File: src/rtl/request_issuer.sv
// request_issuer: programmable strided request generator feeding the
// address/ID/valid/stall pipeline. A job (base, stride, count) is launched by
// a start pulse in IDLE; `count` requests are then issued with addresses
// base, base+stride, ... and free-running IDs, each held while stalled.
//
// Ports:
//   clk, reset      clock, synchronous active-high reset
//   start           job launch, honoured only in IDLE
//   base_addr       first request address (latched on accepted start)
//   stride          per-request address increment (latched on accepted start)
//   count           requests in the job (latched on accepted start)
//   busy            high in ISSUE and DONE
//   done            one-cycle pulse after the last request is accepted
//   out_address     request address
//   out_id          request ID
//   out_valid       request present
//   in_stall        downstream backpressure
//   stall_cycles    stalled-cycle count for the current job
//                   (only with REQUEST_ISSUER_STALL_CNT_EN defined)
//
// Optional feature macro: REQUEST_ISSUER_STALL_CNT_EN
// Width macros: ADDRESS_WIDTH, ID_WIDTH (defaults below if not predefined).

`ifndef ADDRESS_WIDTH
`define ADDRESS_WIDTH 16
`endif
`ifndef ID_WIDTH
`define ID_WIDTH 4
`endif

module request_issuer #(
  parameter int unsigned COUNT_WIDTH = 16,
  parameter int unsigned ID_INIT     = 0
) (
  input  logic                      clk,
  input  logic                      reset,
  input  logic                      start,
  input  logic [`ADDRESS_WIDTH-1:0] base_addr,
  input  logic [`ADDRESS_WIDTH-1:0] stride,
  input  logic [COUNT_WIDTH-1:0]    count,
  output logic                      busy,
  output logic                      done,
  output logic [`ADDRESS_WIDTH-1:0] out_address,
  output logic [`ID_WIDTH-1:0]      out_id,
  output logic                      out_valid,
  input  logic                      in_stall
`ifdef REQUEST_ISSUER_STALL_CNT_EN
  ,
  output logic [31:0]               stall_cycles
`endif
);

  localparam int unsigned AW = `ADDRESS_WIDTH;
  localparam int unsigned IW = `ID_WIDTH;

  typedef enum logic [1:0] {
    IDLE  = 2'd0,
    ISSUE = 2'd1,
    DONE  = 2'd2
  } state_t;

  state_t                 state, state_n;
  logic [AW-1:0]          stride_q, stride_n;
  logic [COUNT_WIDTH-1:0] remaining_q, remaining_n;
  logic [AW-1:0]          address_n;
  logic [IW-1:0]          id_n;
  logic                   valid_n;
  logic                   busy_n;
  logic                   done_n;
  logic                   xfer;
  logic                   start_accept;

  assign xfer         = out_valid & ~in_stall;
  assign start_accept = (state == IDLE) & start;

  // Next-state and next-output computation
  always_comb begin
    state_n     = state;
    stride_n    = stride_q;
    remaining_n = remaining_q;
    address_n   = out_address;
    id_n        = out_id;
    valid_n     = out_valid;

    case (state)
      IDLE: begin
        if (start) begin
          if (count != '0) begin
            stride_n    = stride;
            remaining_n = count;
            address_n   = base_addr;
            valid_n     = 1'b1;
            state_n     = ISSUE;
          end else begin
            state_n = DONE;
          end
        end
      end
      ISSUE: begin
        if (xfer) begin
          remaining_n = remaining_q - COUNT_WIDTH'(1);
          id_n        = out_id + IW'(1);
          address_n   = out_address + stride_q;
          if (remaining_q == COUNT_WIDTH'(1)) begin
            valid_n = 1'b0;
            state_n = DONE;
          end
        end
      end
      DONE: begin
        state_n = IDLE;
      end
      default: begin
        state_n = IDLE;
        valid_n = 1'b0;
      end
    endcase

    // busy/done are registered copies of the state being entered
    busy_n = (state_n != IDLE);
    done_n = (state_n == DONE);
  end

  // State and output registers
  always_ff @(posedge clk) begin
    if (reset) begin
      state       <= IDLE;
      stride_q    <= '0;
      remaining_q <= '0;
      out_address <= '0;
      out_id      <= IW'(ID_INIT);
      out_valid   <= 1'b0;
      busy        <= 1'b0;
      done        <= 1'b0;
    end else begin
      state       <= state_n;
      stride_q    <= stride_n;
      remaining_q <= remaining_n;
      out_address <= address_n;
      out_id      <= id_n;
      out_valid   <= valid_n;
      busy        <= busy_n;
      done        <= done_n;
    end
  end

`ifdef REQUEST_ISSUER_STALL_CNT_EN
  logic [31:0] stall_cycles_n;

  // Stalled-cycle counter: cleared per job, saturating, held after done
  always_comb begin
    stall_cycles_n = stall_cycles;
    if (start_accept) begin
      stall_cycles_n = '0;
    end else if (out_valid && in_stall && (stall_cycles != 32'hFFFF_FFFF)) begin
      stall_cycles_n = stall_cycles + 32'd1;
    end
  end

  always_ff @(posedge clk) begin
    if (reset) begin
      stall_cycles <= '0;
    end else begin
      stall_cycles <= stall_cycles_n;
    end
  end
`else
  logic unused_start_accept;
  assign unused_start_accept = start_accept;
`endif

endmodule

File: config.mk
export PLATFORM = asap7
export DESIGN_NAME = request_issuer
export DESIGN_NICKNAME = d
export VERILOG_FILES = /design/src/rtl/request_issuer.sv
export SDC_FILE = /design/constraint.sdc
export NUM_CORES = 1
export LEC_CHECK = 0
export BUFFER_PORTS_ARGS = -buffer_cell BUFx2_ASAP7_75t_R
export CAP_MARGIN = 40
export CORE_AREA = 1.2 1.2 14.2 14.4
export CORNER = WC
export DETAILED_ROUTE_END_ITERATION = 8
export DIE_AREA = 0 0 15.4 15.6
export SLEW_MARGIN = 20
export SYNTH_ARGS = -nofsm -noshare
export SYNTH_HDL_FRONTEND = slang
export SYNTH_SLANG_ARGS = --single-unit
File: constraint.sdc
# times in ps, capacitances in fF
create_clock -name clk -period 660 [get_ports clk]
set_input_delay 132 -clock clk [delete_from_list [all_inputs] [get_ports clk]]
set_output_delay 132 -clock clk [all_outputs]
set_load 0.5 [all_outputs]
### After elaboration in Yosys (flattened, before gate mapping)

Index checks and enable logic that the tools add are counted.

* mux-type cells: 18
* bitwise operators: 3
* add/sub/neg operators: 3
* reductions and logical operators: 8
* equal/unequal tests: 8

Operators by type and width (count)
* two-way mux 16 bit: 6
* case mux 16 bit (2 select lines): 2
* adder 16 bit: 1
* equality test 16 x 1 -> 1 bit, second input constant: 1
* nonzero test 16 bit: 1
* subtractor 16 x 1 -> 16 bit, second input constant: 1
* two-way mux 2 bit: 4
* inequality test 2 bit, second input constant: 3
* AND reduction 5 bit: 1
* adder 4 x 1 -> 4 bit, second input constant: 1
* equality test 2 bit, second input constant: 2
* two-way mux 1 bit: 4
* case mux 2 bit (2 select lines): 1
* AND reduction 4 bit: 1
* nonzero test 2 bit: 2
* case mux 1 bit (3 select lines): 1
* AND reduction 3 bit: 1
* equality test 2 x 1 -> 1 bit, second input constant: 1
* zero test 2 bit: 1
* inequality test 2 x 1 -> 1 bit, second input constant: 1
* NOT 1 bit: 2
* AND reduction 2 bit: 1
* AND 1 bit: 1

* register bits: 57
* output and inout bits: 23
* word-level logic and storage cells: 48
* input port bits: 52

### Longest topological paths before layout

Gate-level depths: netlist of the first run.

* word-level depth: 5
* gate-level depth with buffers: 9
* mapped depth without buffers: 9

### Worst setup path after synthesis of the first run

No wires, ideal clock.

* kind: register -> register
* start point: register stride_q[0]
* end point: register out_address[14]
* cell stages (with the launch flop): 10
* path slack: 131.1 ps
* arrival: 500.7 ps
* buffers on the path: 0
* cell sequence: DFFHQNx1 -> NOR2x1 -> FAx1 -> MAJx2 -> OA221x2 -> OR5x1 -> AND3x1 -> XOR2x2 -> AND5x1 -> OR3x1

* longest elaborated chain between the ends: 3

Ends and longest elaborated chain
* start: declaration: RTL line 63 `logic [AW-1:0] stride_q, stride_n;`
* start signal: assignment: RTL line 137 `stride_q <= stride_n;`
* adder 16 bit: RTL line 103 `address_n = out_address + stride_q;`
* two-way mux 16 bit: RTL line 100 `if (xfer) begin`
* case mux 16 bit (2 select lines): RTL line 85 `case (state)`
* end signal: assignment: RTL line 139 `out_address <= address_n;`
* end: declaration: RTL line 43 `` output logic [`ADDRESS_WIDTH-1:0] out_address, ``

No other way between the ends. The select of a mux whose other input is x is not followed.
A chain may end at the register's enable or synchronous reset.

### Final worst setup path of the first run

Ends and elaborated chain as after synthesis.

==> results of run 1 <==
[cell families after synthesis]
logic type,after synthesis
and+or+nand+nor,188
AOI/OAI and AO/OA,162
buffers and inverters,111
DFF,56
xor gates and xnor gates,26
adders and majority gates,7
[per-layer routing]
layer | track usage (%) | routed length [µm] | vias up
M7 | 0 | 0 | -
M6 | 0 | 0 | 0
M5 | 2.081 | 53 | 0
M4 | 2.214 | 106 | 40
M3 | 15.00 | 711 | 232
M2 | 16.71 | 617 | 2724
M1 | - | - | 1965
[worst min-delay path by stage]
stage                           endpoint      startpoint
after floorplan           out_address[1]  out_address[1]
after global placement    remaining_q[7]  remaining_q[7]
after detailed placement  out_address[1]  out_address[1]
after CTS                 out_address[0]           reset
after global routing      out_address[0]           reset
final                     out_address[0]           reset
[power breakdown]
part / internal, mW / switching, mW / leakage (nW) / total, mW
Combinational: 0.0475 / 0.0440 / 646 / 0.0922
Clock: 0.0247 / 0.0292 / 22.2 / 0.0539
Sequential: 0.0898 / 0.0136 / 154 / 0.104
[cell usage in the layout, fill, tap and decap left out, drive strengths merged, types with 16 or more instances in the layout]
cell type and n:
OA211 32, INV 48, NOR2 16, OA21 21, OR2 16, BUF 88, AO21 41, NAND2 47
AND3 16, AND2 26, DFFHQN 56, OR3 20, AND4 21
[through the flow]
step | setup slack [ps] | cells | area, µm² | power (mW)
floorplan | 131.1 | 550 | 67.83 | 0.1891
global placement | 59.00 | 664 | 71.33 | 0.1981
detailed placement | 54.83 | 664 | 71.33 | 0.1987
CTS | 91.25 | 672 | 72.71 | 0.2509
global route | 74.73 | 672 | 72.71 | 0.2590
finish | 86.81 | 672 | 72.71 | 0.2497
[state kept, by name (all words and copies together), names as in the netlist]
| register | flops |
|---|---|
| out_valid | 1 |
| busy | 1 |
| stride_q | 16 |
| out_address | 16 |
| remaining_q | 16 |
| state | 2 |
| out_id | 4 |
[final cells by class]
type	count	area, µm²	share of cell area, %
multi-input combinational	383	44.06	60.60
inverter	47	2.070	2.847
clock buffer	6	0.9477	1.303
timing repair buffer	82	6.065	8.342
tap	96	2.799	3.850
clock inverter	2	0.4374	0.6016
sequential	56	16.33	22.46
==> load_flow_metrics.sql, run 1 <==
INSERT INTO impl_metrics (metric_group, metric, value, unit) VALUES
('yosys', 'synthSimpleGateAreaFrac', '26.66', '%'),
('timing', 'hold_ws', '68.16', 'ps'),
('yosys', 'yosys_warnings', '1', ''),
('final_layout', 'final_nets', '628', ''),
('placed_design', 'port_buffers', '74', ''),
('timing', 'final_hold_viol_count', '0', ''),
('detailed_routing', 'dr.first_iter.drc_count', '103', ''),
('timing', 'achievable_clock_frequency', '1.745', 'GHz'),
('min_path', 'min-delay-path-class', 'input port to flop', ''),
('final_layout', 'nFillCells', '859', ''),
('timing', 'fin_skew', '6.667', 'ps'),
('critical_path', 'timing_worst_setup_path_type', 'flop to flop', ''),
('timing', 'finalWorstPathRequiredPeriod', '573.2', 'ps'),
('final_layout', 'antennaDiodeCount', '0', ''),
('yosys', 'synth_area_leaders', 'DFFHQNx1_ASAP7_75t_R 24%, NAND2x1_ASAP7_75t_R 5.8%, OA211x2_ASAP7_75t_R 5.5%, AO21x1_ASAP7_75t_R 5.3%, BUFx2_ASAP7_75t_R 5.3%', ''),
('global_route', 'grt-ovfl-total', '0', ''),
('min_path', 'whs_path_depth', '2', ''),
('critical_path', 'worstReg2RegStart', 'stride_q[0]', ''),
('floorplan', 'cell_rows', '48', ''),
('clocking', 'post_cts_hold_buffer_count', '0', ''),
('clocking', 'cts-buffers-inserted', '5', ''),
('yosys', 'ys_dominant_reg_cell', 'DFFHQNx1_ASAP7_75t_R', ''),
('timing', 'report.final.setup_viol', '0', ''),
('critical_path', 'critical_path.startpoint', 'stride_q[0]', ''),
('timing', 'maxSlewHeadroom', '40.07', '%'),
('global_route', 'grt_first_pass_wirelength', '2.353', 'mm'),
('placed_design', 'finalWeightedCongestion', '0.5552', ''),
('power_and_ir_drop', 'power.density', '3434', 'nW/µm²'),
('timing', 'fin_crit_sh', '86.85', '%'),
('critical_path', 'crit_path_cell_trace', 'NOR2x1 > FAx1 > MAJx2 > OA221x2 > OR5x1 > AND3x1 > XOR2x2 > AND5x1 > OR3x1', ''),
('power_and_ir_drop', 'power_leakage', '821.7', 'nW'),
('detailed_routing', 'route.detailed.vias_per_inst', '7.382', ''),
('detailed_routing', 'route.detailed.drc', '0', ''),
('yosys', 'async_reset_ff_share', '0', '%'),
('critical_path', 'critPathMaxStageDelay', '117', 'ps'),
('clocking', 'clock_sinks', '56', ''),
('yosys', 'synthMostInstantiatedCell', 'DFFHQNx1_ASAP7_75t_R', ''),
('global_route', 'maximum_number_of_pins_on_one_net_before_global_route_repair', '40', ''),
('global_route', 'grt_pass1_vias', '4740', ''),
('critical_path', 'endpoint', 'out_address[14]', ''),
('critical_path', 'worst-endpoint-required', '734', 'ps'),
('critical_path', 'timing.critical_path.to_type', 'flop', ''),
('floorplan', 'core', '167.3', 'µm²'),
('final_layout', 'final_layout_size_suffix_gt1_share', '42.19', '%'),
('yosys', 'synth.lib_cells_used.distinct', '45', ''),
('timing', 'setup_repair_after_global_routing_missed_its_margin', 'false', ''),
('yosys', 'yosys_top_cell_area_share', '24.08', '%'),
('power_and_ir_drop', 'worst_ir_drop_vdd', '1.201', 'mV'),
('clocking', 'cts_tree', 'built', ''),
('yosys', 'syn_avg_cell_area', '0.1233', 'µm²'),
('clocking', 'clockRootBuffer', 'BUFx4_ASAP7_75t_R', ''),
('detailed_routing', 'firstDrtPassIters', '3', ''),
('critical_path', 'r2r_setup_slack', '87', 'ps'),
('final_layout', 'final_core_util', '43.47', '%'),
('floorplan', 'initial_core_util', '40.55', '%'),
('critical_path', 'cp_slowest_cell', 'DFFHQNx1_ASAP7_75t_R', ''),
('outcome', 'status', 'finished clean', ''),
('critical_path', 'cp.arrival', '647', 'ps'),
('job', 'max_capacitance_violation_count', '0', ''),
('floorplan', 'floorplan_die_height', '15.60', 'µm'),
('yosys', 'seq_area_frac_synth', '24.08', '%'),
('detailed_routing', 'antenna_left', '0', ''),
('global_route', 'grt_usage', '7.433', '%'),
('placed_design', 'dp_hpwl', '1.126', 'mm'),
('floorplan', 'floorplan.die.width', '15.40', 'µm'),
('yosys', 'synth.net_count', '603', ''),
('critical_path', 'setup.worst_path.start_class', 'flop', ''),
('yosys', 'synth_instances', '550', ''),
('yosys', 'synthAdderAreaFrac', '1.462', '%'),
('yosys', 'synth_comb_area_leader', 'compound AO/OA/AOI/OAI gates', ''),
('critical_path', 'cp_num_cells', '9', '');
Note: power is estimated with default switching activity, not from simulation.
==> run 2, diff against run 1 <==
--- a/config.mk
+++ b/config.mk
@@ -7,10 +7,13 @@
 export LEC_CHECK = 0
 export BUFFER_PORTS_ARGS = -buffer_cell BUFx2_ASAP7_75t_R
 export CAP_MARGIN = 40
+export CELL_PAD_IN_SITES_DETAIL_PLACEMENT = 0
+export CELL_PAD_IN_SITES_GLOBAL_PLACEMENT = 1
 export CORE_AREA = 1.2 1.2 14.2 14.4
 export CORNER = WC
 export DETAILED_ROUTE_END_ITERATION = 8
 export DIE_AREA = 0 0 15.4 15.6
+export PLACE_DENSITY_LB_ADDON = 0.1
 export SLEW_MARGIN = 20
 export SYNTH_ARGS = -nofsm -noshare
 export SYNTH_HDL_FRONTEND = slang
==> run 2 against run 1 <==
Net effect:
- combinational power is 0.4% higher
- core utilization is 0.17 points lower
- via count is 0.60% lower
- critical path type unchanged
==> load_flow_metrics.sql, run 2 (synthesis gave the netlist of run 1 again) <==
INSERT INTO impl_metrics (metric_group, metric, value, unit) VALUES
('final_layout', 'area_delta_synth_final', '6.793', '%'),
('critical_path', 'cp_slowest_cell', 'DFFHQNx1_ASAP7_75t_R', ''),
('timing', 'report.final.setup_viol', '0', ''),
('detailed_routing', 'antenna_left', '0', ''),
('timing', 'finalWorstPathRequiredPeriod', '573.1', 'ps'),
('timing', 'final.setup.worst_slack', '86.94', 'ps'),
('min_path', 'timing.hold.worst.start', 'base_addr[8]', ''),
('min_path', 'min-delay-path-class', 'input port to flop', ''),
('placed_design', 'finalWeightedCongestion', '0.5580', ''),
('final_layout', 'final_layout_size_suffix_gt1_share', '42.19', '%'),
('global_route', 'grt-ovfl-total', '0', ''),
('detailed_routing', 'route.detailed.drc', '0', ''),
('critical_path', 'crit_path_cell_trace', 'NOR2x1 > FAx1 > MAJx2 > OA221x2 > OR5x1 > AND3x1 > XOR2x2 > AND5x1 > OR3x1', ''),
('global_route', 'grt_usage', '7.549', '%'),
('clocking', 'cts_post_setup_buffers_inserted', '0', ''),
('job', 'max_capacitance_violation_count', '0', ''),
('critical_path', 'worstReg2RegStart', 'stride_q[0]', ''),
('global_route', 'grt_first_pass_wirelength', '2.347', 'mm'),
('timing', 'setup_repair_after_global_routing_missed_its_margin', 'false', ''),
('critical_path', 'timing.critical_path.to_type', 'flop', ''),
('timing', 'fin_skew', '6.946', 'ps'),
('clocking', 'max-clock-path-buffers', '2', ''),
('global_route', 'm3_usage', '14.49', '%'),
('floorplan', 'initial_core_util', '40.55', '%'),
('critical_path', 'worstReg2RegEnd', 'out_address[14]', ''),
('final_layout', 'registers_with_the_most_flip_flops', 'out_address: 16 flops, remaining_q: 16 flops, stride_q: 16 flops', ''),
('power_and_ir_drop', 'power_leakage', '820.3', 'nW'),
('timing', 'maxSlewHeadroom', '28.62', '%'),
('critical_path', 'timing_worst_setup_path_type', 'flop to flop', ''),
('clocking', 'clock_insertion_delay_at_the_later_pin_of_the_skew_report', '92', 'ps'),
('floorplan', 'core', '167.3', 'µm²'),
('final_layout', 'final_cell_mix', '80 x BUFx2_ASAP7_75t_R, 56 x DFFHQNx1_ASAP7_75t_R, 46 x INVx1_ASAP7_75t_R', ''),
('clocking', 'cts_tree', 'built', ''),
('detailed_routing', 'detail_route.wl_per_cell', '2.253', 'µm'),
('final_layout', 'layout_commonest_cell', 'BUFx2_ASAP7_75t_R', ''),
('power_and_ir_drop', 'power.density', '3431', 'nW/µm²'),
('timing', 'finalMaxSlewViolations', '0', ''),
('detailed_routing', 'firstDrtPassIters', '4', ''),
('detailed_routing', 'wl_final', '1.514', 'mm'),
('floorplan', 'io_pins', '75', ''),
('power_and_ir_drop', 'worst_ir_drop_vdd', '1.052', 'mV'),
('floorplan', 'floorplan_die_area', '240.2', 'µm²'),
('final_layout', 'nFillCells', '879', ''),
('floorplan', 'cell_rows', '48', ''),
('critical_path', 'r2r_setup_slack', '87', 'ps'),
('timing', 'final_hold_viol_count', '0', ''),
('floorplan', 'floorplan_die_height', '15.60', 'µm'),
('clocking', 'clock_sinks', '56', ''),
('critical_path', 'cp.arrival', '645', 'ps'),
('critical_path', 'worst-endpoint-required', '732', 'ps'),
('placed_design', 'port_buffers', '74', ''),
('clocking', 'cts.htree.levels', '2', ''),
('detailed_routing', 'dr.first_iter.drc_count', '78', ''),
('timing', 'setup_total_negative_slack', '0', 'ps'),
('detailed_routing', 'wl_m2', '679', 'µm'),
('final_layout', 'final_nets', '628', ''),
('global_route', 'm2_usage', '17.95', '%'),
('critical_path', 'critPathMaxStageDelay', '115', 'ps'),
('final_layout', 'finish.instance_area', '72.43', 'µm²'),
('placed_design', 'detailedPlace.worstSlack', '48.54', 'ps'),
('clocking', 'clockRootBuffer', 'BUFx4_ASAP7_75t_R', ''),
('placed_design', 'dp_hpwl', '1.110', 'mm'),
('global_route', 'grt_pass1_vias', '4557', ''),
('min_path', 'holdPathEnd', 'out_address[8]', ''),
('placed_design', 'post_dp_cell_area', '71.31', 'µm²'),
('global_route', 'maximum_number_of_pins_on_one_net_before_global_route_repair', '54', ''),
('final_layout', 'antennaDiodeCount', '0', ''),
('outcome', 'status', 'finished clean', ''),
('critical_path', 'timing.critical_path.fanout_max', '5', ''),
('clocking', 'clk_pin_slew_worst_paths', '51', 'ps'),
('min_path', 'whs_path_depth', '3', ''),
('timing', 'max_slew.worst_pin.slew', '228.4', 'ps'),
('detailed_routing', 'dr_wl_m3', '696', 'µm'),
('timing', 'achievable_clock_frequency', '1.745', 'GHz'),
('global_route', 'grt_use_m4', '2.150', '%'),
('global_route', 'layer_carrying_the_most_global_route_usage', 'M2', ''),
('clocking', 'ctsResizeCount', '0', ''),
('detailed_routing', 'via_count', '4931', ''),
('clocking', 'post_cts_hold_buffer_count', '0', ''),
('critical_path', 'setup.worst_path.start_class', 'flop', ''),
('timing', 'fin_crit_sh', '86.83', '%'),
('detailed_routing', 'route.detailed.vias_per_inst', '7.338', ''),
('floorplan', 'floorplan.die.width', '15.40', 'µm'),
('detailed_routing', 'dr_wl_m4', '86', 'µm'),
('critical_path', 'worst-r2r-cell-count', '9', ''),
('clocking', 'cts-buffers-inserted', '5', '');
[run 2: cell count changes in the layout (fill, tap and decap cells not counted)]
cell | before | now
BUFx5_ASAP7_75t_R | 0 | 1
INVx5_ASAP7_75t_R | 0 | 1
BUFx6f_ASAP7_75t_R | 1 | 0
BUFx3_ASAP7_75t_R | 1 | 2
CKINVDCx5p33_ASAP7_75t_R | 1 | 0
INVx6_ASAP7_75t_R | 1 | 0
[run 2: how the worst max path moves through the flow]
stage | depth (start not counted) | slack (ps) | endpoint | from
detailed placement | 9 | 49 | out_address[5] | count[0]
finish | 9 | 87 | out_address[14] | stride_q[0]
global placement | 9 | 53 | out_address[5] | count[0]
floorplan | 9 | 131 | out_address[14] | stride_q[0]
CTS | 9 | 87 | out_address[14] | stride_q[0]
global route | 9 | 70 | out_address[14] | stride_q[0]
[run 2: where the power goes]
group / total [mW] / switching, mW / internal (mW)
clock: 0.0527 / 0.0280 / 0.0247
combinational: 0.0926 / 0.0444 / 0.0476
sequential: 0.103 / 0.0132 / 0.0898
[run 2: routing by layer]
layer | up-vias | share of wire (%)
M1 | 1965 | -
M2 | 2724 | 45
M3 | 201 | 46
M4 | 41 | 5.7
M5 | 0 | 3.4
M6 | 0 | 0
M7 | - | 0
[run 2: metrics by stage]
stage                     utilization [%]  hold WS (ps)  std cells  power (mW)
final                               43.31         79.80        672      0.2485
after CTS                           43.31         76.21        672      0.2501
after floorplan                         -         92.15        550      0.1891
after global routing                43.31         74.72        672      0.2576
after detailed placement            42.63         96.67        664      0.1991
after global placement              42.63         96.22        664      0.1989
[run 2: layout make-up]
cell class | count | area [µm²] | area share (%)
Clock buffer | 7 | 1.021 | 1.409
Clock inverter | 1 | 0.1021 | 0.1409
Inverter | 47 | 2.070 | 2.858
Multi-Input combinational cell | 383 | 44.06 | 60.83
Sequential cell | 56 | 16.33 | 22.54
Tap cell | 96 | 2.799 | 3.865
Timing Repair Buffer | 82 | 6.051 | 8.353
[run 2: critical path, delay by kind of cell (launching register included)]
| kind | cells | cell delay (ps) |
|---|---|---|
| AND/OR/NAND/NOR | 5 | 215 |
| flip-flops | 1 | 115 |
| AO/OA/AOI/OAI | 1 | 64 |
| adder cells (fa/ha/maj) | 2 | 105 |
| XOR/XNOR | 1 | 53 |
